File: src/rtl/pool_requant_buffer_pkg.sv
// Shared types and width helpers for the pooled-stream requant buffer.
package pool_requant_buffer_pkg;

  // Layer sequencing states
  typedef enum logic [1:0] {
    ST_IDLE  = 2'd0,
    ST_RUN   = 2'd1,
    ST_DRAIN = 2'd2,
    ST_DONE  = 2'd3
  } state_t;

  // Word counters must be able to hold TOTAL itself
  function automatic int cnt_w(input int total);
    return $clog2(total + 1);
  endfunction

  // FIFO pointers carry one extra wrap bit to tell full from empty
  function automatic int ptr_w(input int depth);
    return $clog2(depth) + 1;
  endfunction

endpackage

File: src/rtl/sync_fifo.sv
// Single-clock show-ahead FIFO: head word is visible whenever empty is low.
module sync_fifo
  import pool_requant_buffer_pkg::*;
#(
  parameter int DATA  = 17,
  parameter int DEPTH = 16
) (
  input  logic            clk1,
  input  logic            rst_n,
  input  logic            wr_en,
  input  logic [DATA-1:0] wr_data,
  input  logic            rd_en,
  output logic [DATA-1:0] rd_data,
  output logic            full,
  output logic            empty
);

  localparam int AW = $clog2(DEPTH);
  localparam int PW = ptr_w(DEPTH);

  logic [DATA-1:0] mem [DEPTH];
  logic [PW-1:0]   wr_ptr, rd_ptr;
  logic            wr_do, rd_do;

  assign empty   = (wr_ptr == rd_ptr);
  assign full    = (wr_ptr[AW] != rd_ptr[AW]) && (wr_ptr[AW-1:0] == rd_ptr[AW-1:0]);
  // A pop frees a slot in the same cycle, so a write at full still lands
  assign wr_do   = wr_en && (!full || rd_en);
  assign rd_do   = rd_en && !empty;
  assign rd_data = mem[rd_ptr[AW-1:0]];

  // Storage array; contents are don't-care until written
  always_ff @(posedge clk1) begin
    if (wr_do) mem[wr_ptr[AW-1:0]] <= wr_data;
  end

  // Pointer update; reset empties the FIFO
  always_ff @(posedge clk1 or negedge rst_n) begin
    if (!rst_n) begin
      wr_ptr <= '0;
      rd_ptr <= '0;
    end else begin
      if (wr_do) wr_ptr <= wr_ptr + 1'b1;
      if (rd_do) rd_ptr <= rd_ptr + 1'b1;
    end
  end

endmodule

File: src/rtl/pool_requant_buffer.sv
// Requantises the pooled 32-bit stream to IFM_WIDTH (round, shift, saturate),
// buffers it for the next layer's loader and tracks layer completion/errors.
module pool_requant_buffer
  import pool_requant_buffer_pkg::*;
#(
  parameter int DATA_WIDTH = 32,
  parameter int IFM_WIDTH  = 16,
  parameter int SHIFT      = 8,
  parameter int OUT_SIZE   = 13,
  parameter int CO         = 8,
  parameter int DEPTH      = 16
) (
  input  logic                 clk1,
  input  logic                 rst_n,
  input  logic                 in_valid,
  input  logic [DATA_WIDTH-1:0] in_data,
  input  logic                 in_end,
  output logic                 out_valid,
  input  logic                 out_ready,
  output logic [IFM_WIDTH-1:0] out_data,
  output logic                 out_last,
  output logic                 layer_done,
  output logic                 overflow,
  output logic                 count_err
);

  localparam int TOTAL = OUT_SIZE * OUT_SIZE * CO;
  localparam int CW    = cnt_w(TOTAL);
  localparam logic [CW-1:0] TOT    = CW'(TOTAL);
  localparam logic [CW-1:0] TOT_M1 = CW'(TOTAL - 1);

  // Rounding constant is half an output LSB; zero when there is no shift
  localparam int SH_M1 = (SHIFT > 0) ? SHIFT - 1 : 0;
  localparam logic signed [DATA_WIDTH:0] RND =
    (SHIFT > 0) ? ((DATA_WIDTH+1)'(1) << SH_M1) : '0;
  localparam logic signed [DATA_WIDTH:0] MAXV =
    {{(DATA_WIDTH+2-IFM_WIDTH){1'b0}}, {(IFM_WIDTH-1){1'b1}}};
  localparam logic signed [DATA_WIDTH:0] MINV =
    {{(DATA_WIDTH+2-IFM_WIDTH){1'b1}}, {(IFM_WIDTH-1){1'b0}}};

  state_t                state;
  logic [CW-1:0]         in_cnt, out_cnt, in_cnt_nxt;
  logic signed [DATA_WIDTH:0] rq_t, rq_s;
  logic [IFM_WIDTH-1:0]  rq_sat, rq_data;
  logic                  rq_vld, accept, pop;
  logic                  fifo_full, fifo_empty;

  // Requant datapath: one extra bit so the rounding add cannot wrap
  always_comb begin
    rq_t = $signed({in_data[DATA_WIDTH-1], in_data}) + RND;
    rq_s = rq_t >>> SHIFT;
    if (rq_s > MAXV)      rq_sat = MAXV[IFM_WIDTH-1:0];
    else if (rq_s < MINV) rq_sat = MINV[IFM_WIDTH-1:0];
    else                  rq_sat = rq_s[IFM_WIDTH-1:0];
  end

  // Words arriving after the layer is complete never enter the pipe
  assign accept     = in_valid && (state == ST_IDLE || state == ST_RUN);
  assign in_cnt_nxt = in_cnt + 1'b1;
  assign out_valid  = !fifo_empty;
  assign pop        = out_valid && out_ready;
  assign out_last   = out_valid && (out_cnt == TOT_M1);

  // Stage-1 register holding the requantised word for the FIFO write
  always_ff @(posedge clk1 or negedge rst_n) begin
    if (!rst_n) begin
      rq_vld  <= 1'b0;
      rq_data <= '0;
    end else begin
      rq_vld <= accept;
      if (accept) rq_data <= rq_sat;
    end
  end

  sync_fifo #(
    .DATA  (IFM_WIDTH),
    .DEPTH (DEPTH)
  ) u_fifo (
    .clk1    (clk1),
    .rst_n   (rst_n),
    .wr_en   (rq_vld),
    .wr_data (rq_data),
    .rd_en   (pop),
    .rd_data (out_data),
    .full    (fifo_full),
    .empty   (fifo_empty)
  );

  // Layer FSM with counters and registered status flags
  always_ff @(posedge clk1 or negedge rst_n) begin
    if (!rst_n) begin
      state      <= ST_IDLE;
      in_cnt     <= '0;
      out_cnt    <= '0;
      layer_done <= 1'b0;
      overflow   <= 1'b0;
      count_err  <= 1'b0;
    end else begin
      layer_done <= 1'b0;
      if (rq_vld && fifo_full && !pop) overflow <= 1'b1;
      if (pop) out_cnt <= out_cnt + 1'b1;
      case (state)
        ST_IDLE, ST_RUN: begin
          if (in_valid) begin
            in_cnt <= in_cnt_nxt;
            state  <= (in_cnt_nxt == TOT) ? ST_DRAIN : ST_RUN;
          end
          // An end marker on the TOTAL-th word is the normal case
          if (in_end && (in_valid || state == ST_RUN) &&
              !(in_valid && in_cnt_nxt == TOT)) begin
            count_err <= 1'b1;
            state     <= ST_DRAIN;
          end
        end
        ST_DRAIN: begin
          if (in_valid) count_err <= 1'b1;
          // Short layers finish once both the stage-1 reg and FIFO are empty
          if ((pop && out_cnt == TOT_M1) || (fifo_empty && !rq_vld)) begin
            state      <= ST_DONE;
            layer_done <= 1'b1;
          end
        end
        default: begin
          if (in_valid) count_err <= 1'b1;
          in_cnt  <= '0;
          out_cnt <= '0;
          state   <= ST_IDLE;
        end
      endcase
    end
  end

endmodule
File: config.mk
export PLATFORM = ihp-sg13g2
export DESIGN_NAME = pool_requant_buffer
export DESIGN_NICKNAME = d
export VERILOG_FILES = /design/src/rtl/pool_requant_buffer_pkg.sv /design/src/rtl/sync_fifo.sv /design/src/rtl/pool_requant_buffer.sv
export SDC_FILE = /design/constraint.sdc
export NUM_CORES = 1
export LEC_CHECK = 0
export BUFFER_PORTS_ARGS = -buffer_cell sg13g2_buf_2
export CAP_MARGIN = 20
export CORE_MARGIN = 20
export CORE_UTILIZATION = 61
export CTS_BUF_LIST = sg13g2_buf_8 sg13g2_buf_16
export CTS_CLUSTER_DIAMETER = 120
export CTS_CLUSTER_SIZE = 5
export DETAILED_ROUTE_END_ITERATION = 8
export GPL_TIMING_DRIVEN = 0
export PLACE_DENSITY = 0.85
export SLEW_MARGIN = 10
export SYNTH_ARGS = -nofsm -noshare
export SYNTH_HDL_FRONTEND = slang
export SYNTH_SLANG_ARGS = --single-unit
File: constraint.sdc
create_clock -name clk1 -period 2 [get_ports clk1]
set_input_delay 0.2 -clock clk1 [delete_from_list [all_inputs] [get_ports clk1]]
set_output_delay 0.2 -clock clk1 [all_outputs]
set_load 0.01 [all_outputs]
# After elaboration in Yosys (flattened, before gate mapping)
# Memory sizes are Yosys's and may differ from the RTL's.
# Index checks and enable logic that the tools add are counted.
dict set report classes {
  n_addsub 5
  n_mul 0
  n_div 0
  n_lt_le_gt_ge 2
  eq_ne 12
  n_shift 0
  mux 18
  bitwise 1
  n_reduce_logical 29
}
# cell count
set op_table {}
lappend op_table {{adder 32 x 9 -> 33 bit (second input constant)} 1}
lappend op_table {{two-way mux 11 bit} 3}
lappend op_table {{two-way mux 16 bit} 2}
lappend op_table {{greater-than comparator 25 x 16 -> 1 bit (second input constant)} 1}
lappend op_table {{< comparator 25 x 16 -> 1 bit (second input constant)} 1}
lappend op_table {{adder 11 x 1 -> 11 bit (second input constant)} 2}
lappend op_table {{equality test 11 bit (second input constant)} 2}
lappend op_table {{case mux 11 bit (2 select lines)} 1}
lappend op_table {{logical AND 1 bit} 13}
lappend op_table {{adder 5 x 1 -> 5 bit (second input constant)} 2}
lappend op_table {{two-way mux 2 bit} 4}
lappend op_table {{two-way mux 1 bit} 7}
lappend op_table {{!= test 2 bit (second input constant)} 3}
lappend op_table {{AND reduction 2 bit} 3}
lappend op_table {{equality test 5 bit} 1}
lappend op_table {{zero test 1 bit} 5}
lappend op_table {{equality test 4 bit} 1}
lappend op_table {{logical OR 1 bit} 4}
lappend op_table {{case mux 2 bit (2 select lines)} 1}
lappend op_table {{!= test 3 bit (second input constant)} 1}
lappend op_table {{OR reduction 3 bit} 1}
lappend op_table {{equality test 2 x 1 -> 1 bit (second input constant)} 1}
lappend op_table {{equality test 2 bit (second input constant)} 1}
lappend op_table {{zero test 2 bit} 1}
lappend op_table {{other kinds (5)} 5}
dict set report word_totals {
  reg_bits 54
  latchBits 0
  ramBits 256
  rom_bits 0
  in_bits 37
  out_inout_bits 21
  elab_cells 78
  memories 1
}
# name words word_bits rd rd_ports_with_merged_regs write_ports line_no
set mem_list {}
lappend mem_list {u_fifo.mem 16 16 1 0 1 sync_fifo.sv:21} ;# logic [DATA-1:0] mem [DEPTH];

# Logic depth before layout (Yosys ltp)
dict set report depth {
  word_depth 7
  depth_mapped 11
  ltp_nobuf 6
}

# By module
# Synthesis repeated with hierarchy kept, for this count alone.
dict set report unflattened {
  hier_cells 1242
  hier_area_um2 27000.2
}
# mod instances cells_per_inst area_each_um2 seq_area_each_um2
set modules_own_cells {}
lappend modules_own_cells {sync_fifo 1 972 22666.1 13031.0}
lappend modules_own_cells {pool_requant_buffer 1 270 4334.1 2155.5}

# Worst setup path after synthesis
# Ideal clock, no wire load.
dict set report synth_timing {
  path_type {register -> register}
  startpoint {register u_fifo.wr_ptr[0]}
  endpoint {memory u_fifo.mem[4][10] (netlist bit)}
  setup_ps 122
  arrival_ps 1288
  required_time_ps 1878
  setup_slack_ps 590
  stages_incl_launch_ff 12
  n_path_buf 6
  period_less_slack_ps 1410
  path_cell_list {dfrbpq_1 > buf_16 > xnor2_1 > and4_1 > buf_4 > a21o_1 > buf_8 > buf_16 > nor4_2 > buf_8 > buf_16 > mux2_1}
}
dict set report synth_between {
  elab_chain_cells 7
  elab_cells_between_ends 10
  classes_between {eq/ne (2); mux (2); reduce/logical (6)}
}
# element line_no
set synth_rtl {}
lappend synth_rtl {{start, declared} sync_fifo.sv:22} ;# logic [PW-1:0] wr_ptr, rd_ptr;
lappend synth_rtl {{start signal, assigned} sync_fifo.sv:43} ;# if (wr_do) wr_ptr <= wr_ptr + 1'b1;
lappend synth_rtl {{equality test 5 bit or equality test 4 bit (tied branches)} {sync_fifo.sv:25, sync_fifo.sv:26}}
lappend synth_rtl {{zero test 1 bit or logical AND 1 bit (tied branches)} {pool_requant_buffer.sv:60, sync_fifo.sv:26}}
lappend synth_rtl {{logical AND 1 bit or zero test 1 bit (tied branches)} {pool_requant_buffer.sv:61, sync_fifo.sv:28}}
lappend synth_rtl {{logical OR 1 bit} sync_fifo.sv:28} ;# assign wr_do = wr_en && (!full || rd_en);
lappend synth_rtl {{logical AND 1 bit} sync_fifo.sv:28}
lappend synth_rtl {{two-way mux 1 bit} sync_fifo.sv:34} ;# if (wr_do) mem[wr_ptr[AW-1:0]] <= wr_data;
lappend synth_rtl {{two-way mux 1 bit (implied by the code)} sync_fifo.sv:34}
lappend synth_rtl {{end, declared} sync_fifo.sv:21}
# Several ways; a longest one is shown, not always the timed one.

# Worst setup path after layout
dict set report layout_timing {
  startpoint {register u_fifo.rd_ptr[1]}
  endpoint {output out_data[15]}
}
dict set report layout_between {
  elab_chain_cells 1
}
# element line_no
set layout_rtl {}
lappend layout_rtl {{start, declared} sync_fifo.sv:22}
lappend layout_rtl {{start signal, assigned} sync_fifo.sv:44} ;# if (rd_do) rd_ptr <= rd_ptr + 1'b1;
lappend layout_rtl {{memory (16 x 16 bit)} n/a}
lappend layout_rtl {{end, declared} pool_requant_buffer.sv:20} ;# output logic [IFM_WIDTH-1:0] out_data,
# Every way passes these cells.

==> flow_summary.json <==
{
  "status": "finished, violations left",
  "violations": "fanout limit",
  "initial_utilization": 0.622,
  "worstSetupStartpoint": "u_fifo.rd_ptr[1]",
  "fillCellCount": 1390,
  "holdCritPathClass": "primary input to flop",
  "finalCriticalPeriod_ns": 1.95,
  "leakage_nw": 956,
  "cts.sinks": 310,
  "irDropWorstVdd_mv": 17.3,
  "tritoncts": "done",
  "insertion_delay_ns": 0.40,
  "core_area_sq_um": 43900,
  "nNetsFinal": 1563,
  "hold_path.startpoint": "in_valid",
  "syn-cell-area_sq_um": 27300,
  "cp_data_arrival_time_ns": 1.75,
  "grt_max_degree": 17,
  "design_area_sq_um": 34300,
  "ys.flop_type": "dfrbpq_1",
  "die_area_sq_um": 63300,
  "hold_viol_final": 0,
  "syn2layout_area_growth_pct": 25.5,
  "slew_viol_final": 0,
  "dp_hpwl_mm": 36.6,
  "ios": 58,
  "htreeDepth": 4,
  "dr.pass1.iters": 5,
  "numCtsBuffers": 79,
  "critPathRequiredTime_ns": 1.80,
  "power_density_nw_per_um2": 863,
  "max_slew_margin": 0.846,
  "clockBufferDepth": 3,
  "dpl_cell_area_sq_um": 30100,
  "grt_pass1_vias": 10400,
  "fmax_mhz": 512,
  "maxCapViolations": 0,
  "grt_overflow": 0,
  "die_w_microns": 252,
  "place.gp.congestion": 0.509,
  "r2r_start": "u_fifo.wr_ptr[0]",
  "hold_path_depth": 3,
  "dieHeight_microns": 252,
  "viasPerCell": 6.56,
  "fin_cells": 1526,
  "wire_per_inst_microns": 37.0,
  "r2r_cells": 14,
  "yosys_warnings": 1,
  "setup_viol": 0,
  "r2r_slack_ns": 0.09,
  "ys_seq_area_frac": 0.556,
  "port_buffers": 47,
  "placedCellCount": 1427,
  "root_buffer": "buf_8",
  "cts.clk_slew.worst_paths_ns": 0.02,
  "drtIter0Drc": 629,
  "taps": 0,
  "routed_wl_mm": 56.4,
  "via_count": 10000,
  "drc": 0,
  "multi_input_area_sq_um": 10400,
  "placement_rows": 55,
  "tightestPinTransition_ns": 0.385,
  "yosys.cell_types.count": 33,
  "finClkSkew_ns": 0.0149,
  "antenna_found_initial": 0,
  "fanout_violations": 1,
  "worstSetupPathType": "flop to output port",
  "critPathCaptureType": "output port",
  "drive_gt1_frac": 0.151,
  "syn_area_per_cell_sq_um": 26.0,
  "n_antenna_cell": 0,
  "syn_inst": 1051,
  "grt_pass1_wl_mm": 82.1,
  "grtUsageTotal": 0.117,
  "drtAntennaViolNets": 0,
  "period_share": 0.976,
  "regArea_sq_um": 15200,
  "synth_seq_cells": 310,
  "path_max_fanout": 8,
  "cp-start-kind": "flop"
}
## metal layers
layer / up-vias / track usage / wire (microns)
Metal1: 4844 / - / -
Metal2: 4810 / 0.299 / 30400
Metal3: 351 / 0.179 / 23400
Metal4: 0 / 0.00263 / 2600
Metal5: - / 0 / 0
## per-stage QoR
stage | setup slack, ns | hold slack, ns | total power, W | utilization | TNS (ns)
3_5_place_dp | -0.400 | 0.275 | 0.0209 | 0.686 | -36.11
6_report | 0.0479 | 0.0390 | 0.0296 | 0.781 | 0
3_3_place_gp | 0.153 | 0.275 | 0.0204 | 0.674 | 0
4_1_cts | 0.00274 | 0.0182 | 0.0293 | 0.775 | 0
2_1_floorplan | 0.590 | 0.272 | 0.0185 | - | 0
5_1_grt | -0.0367 | 0.0269 | 0.0306 | 0.781 | -0.234
## path summary, 6_finish.rpt
path	endpoint
worst max-delay path	out_data[15]
worst min-delay path	count_err
worst max register to register	u_fifo.mem[15][10]
worst min register to register	overflow
max in group asynchronous	in_cnt[9]
min in group asynchronous	u_fifo.wr_ptr[3]
## area by class of cell
| cell class | count | share of cell area |
|---|---|---|
| multi-input cells | 595 | 0.304 |
| plain buffers | 110 | 0.0447 |
| clock buffers | 81 | 0.106 |
| inverters | 35 | 0.00555 |
| repair buffers | 139 | 0.0418 |
| tie cells | 256 | 0.0542 |
| flip-flops and latches | 310 | 0.443 |
## logic make-up after synthesis
family	count (synthesis)	synth area share
DFF	310	0.556
muxes	340	0.284
xor gates and xnor gates	37	0.0197
buffers and inverters	145	0.0619
and+or+nand+nor	161	0.0575
AOI/OAI and AO/OA	57	0.0208
other	1	0.000266
## critical path, stage by stage (launching register included)
cell	delay, ns
dfrbpq_1	0.17
buf_2	0.09
buf_2	0.13
buf_4	0.16
buf_2	0.13
buf_8	0.12
mux4_1	0.19
mux4_1	0.24
buf_2	0.11
## state kept, by name (all words and copies together) (netlist names)
| register | cells |
|---|---|
| in_cnt | 11 |
| rq_data | 16 |
| state | 2 |
| u_fifo.wr_ptr | 5 |
| overflow | 1 |
| u_fifo.rd_ptr | 5 |
| u_fifo.mem | 256 |
| count_err | 1 |
| out_cnt | 11 |
| rq_vld | 1 |
| layer_done | 1 |
## what timing repair did
item / CTS / global route
setup endpoints to repair: 158 / 123
cloned: 0 / 0
resized for setup: 62 / 20
endpoints found under the hold margin: 1 / 0
pin swaps: 0 / 2
setup buffers: 0 / 17
hold buffers: 1 / 0
## power by group
part           total [W]  internal [W]  switching (W)
registers         0.0134        0.0123        0.00110
clock network    0.00814       0.00583        0.00231
logic            0.00803       0.00451        0.00352
## synthesized netlist by cell type (9+ instances only)
library cell,count,share of area
o21ai_1,25,0.0083
mux4_1,80,0.11
a21oi_1,11,0.0037
nor4_1,9,0.0036
dfrbpq_1,310,0.56
nand2b_1,20,0.0066
xnor2_1,22,0.012
inv_1,35,0.0070
buf_1,59,0.016
nor3_1,13,0.0043
buf_8,19,0.016
xor2_1,15,0.0080
a22oi_1,15,0.0060
nand4_1,20,0.0080
nand3_1,16,0.0053
mux2_1,260,0.17
nand2_1,24,0.0064
nor2_1,29,0.0077
buf_2,16,0.0053
## cell usage in the layout, fill, tap and decap left out, types with 22 or more instances in the layout
master | netlist | final
nor2_1 | 29 | 29
o21ai_1 | 25 | 25
buf_16 | 8 | 89
nand2_1 | 24 | 24
mux4_1 | 80 | 80
buf_2 | 16 | 75
tiehi | 1 | 256
buf_1 | 59 | 110
mux2_1 | 260 | 260
buf_4 | 8 | 23
buf_8 | 19 | 32
dfrbpq_1 | 310 | 310
xnor2_1 | 22 | 22
inv_1 | 35 | 35
Note: power is estimated with default switching activity, not from simulation.
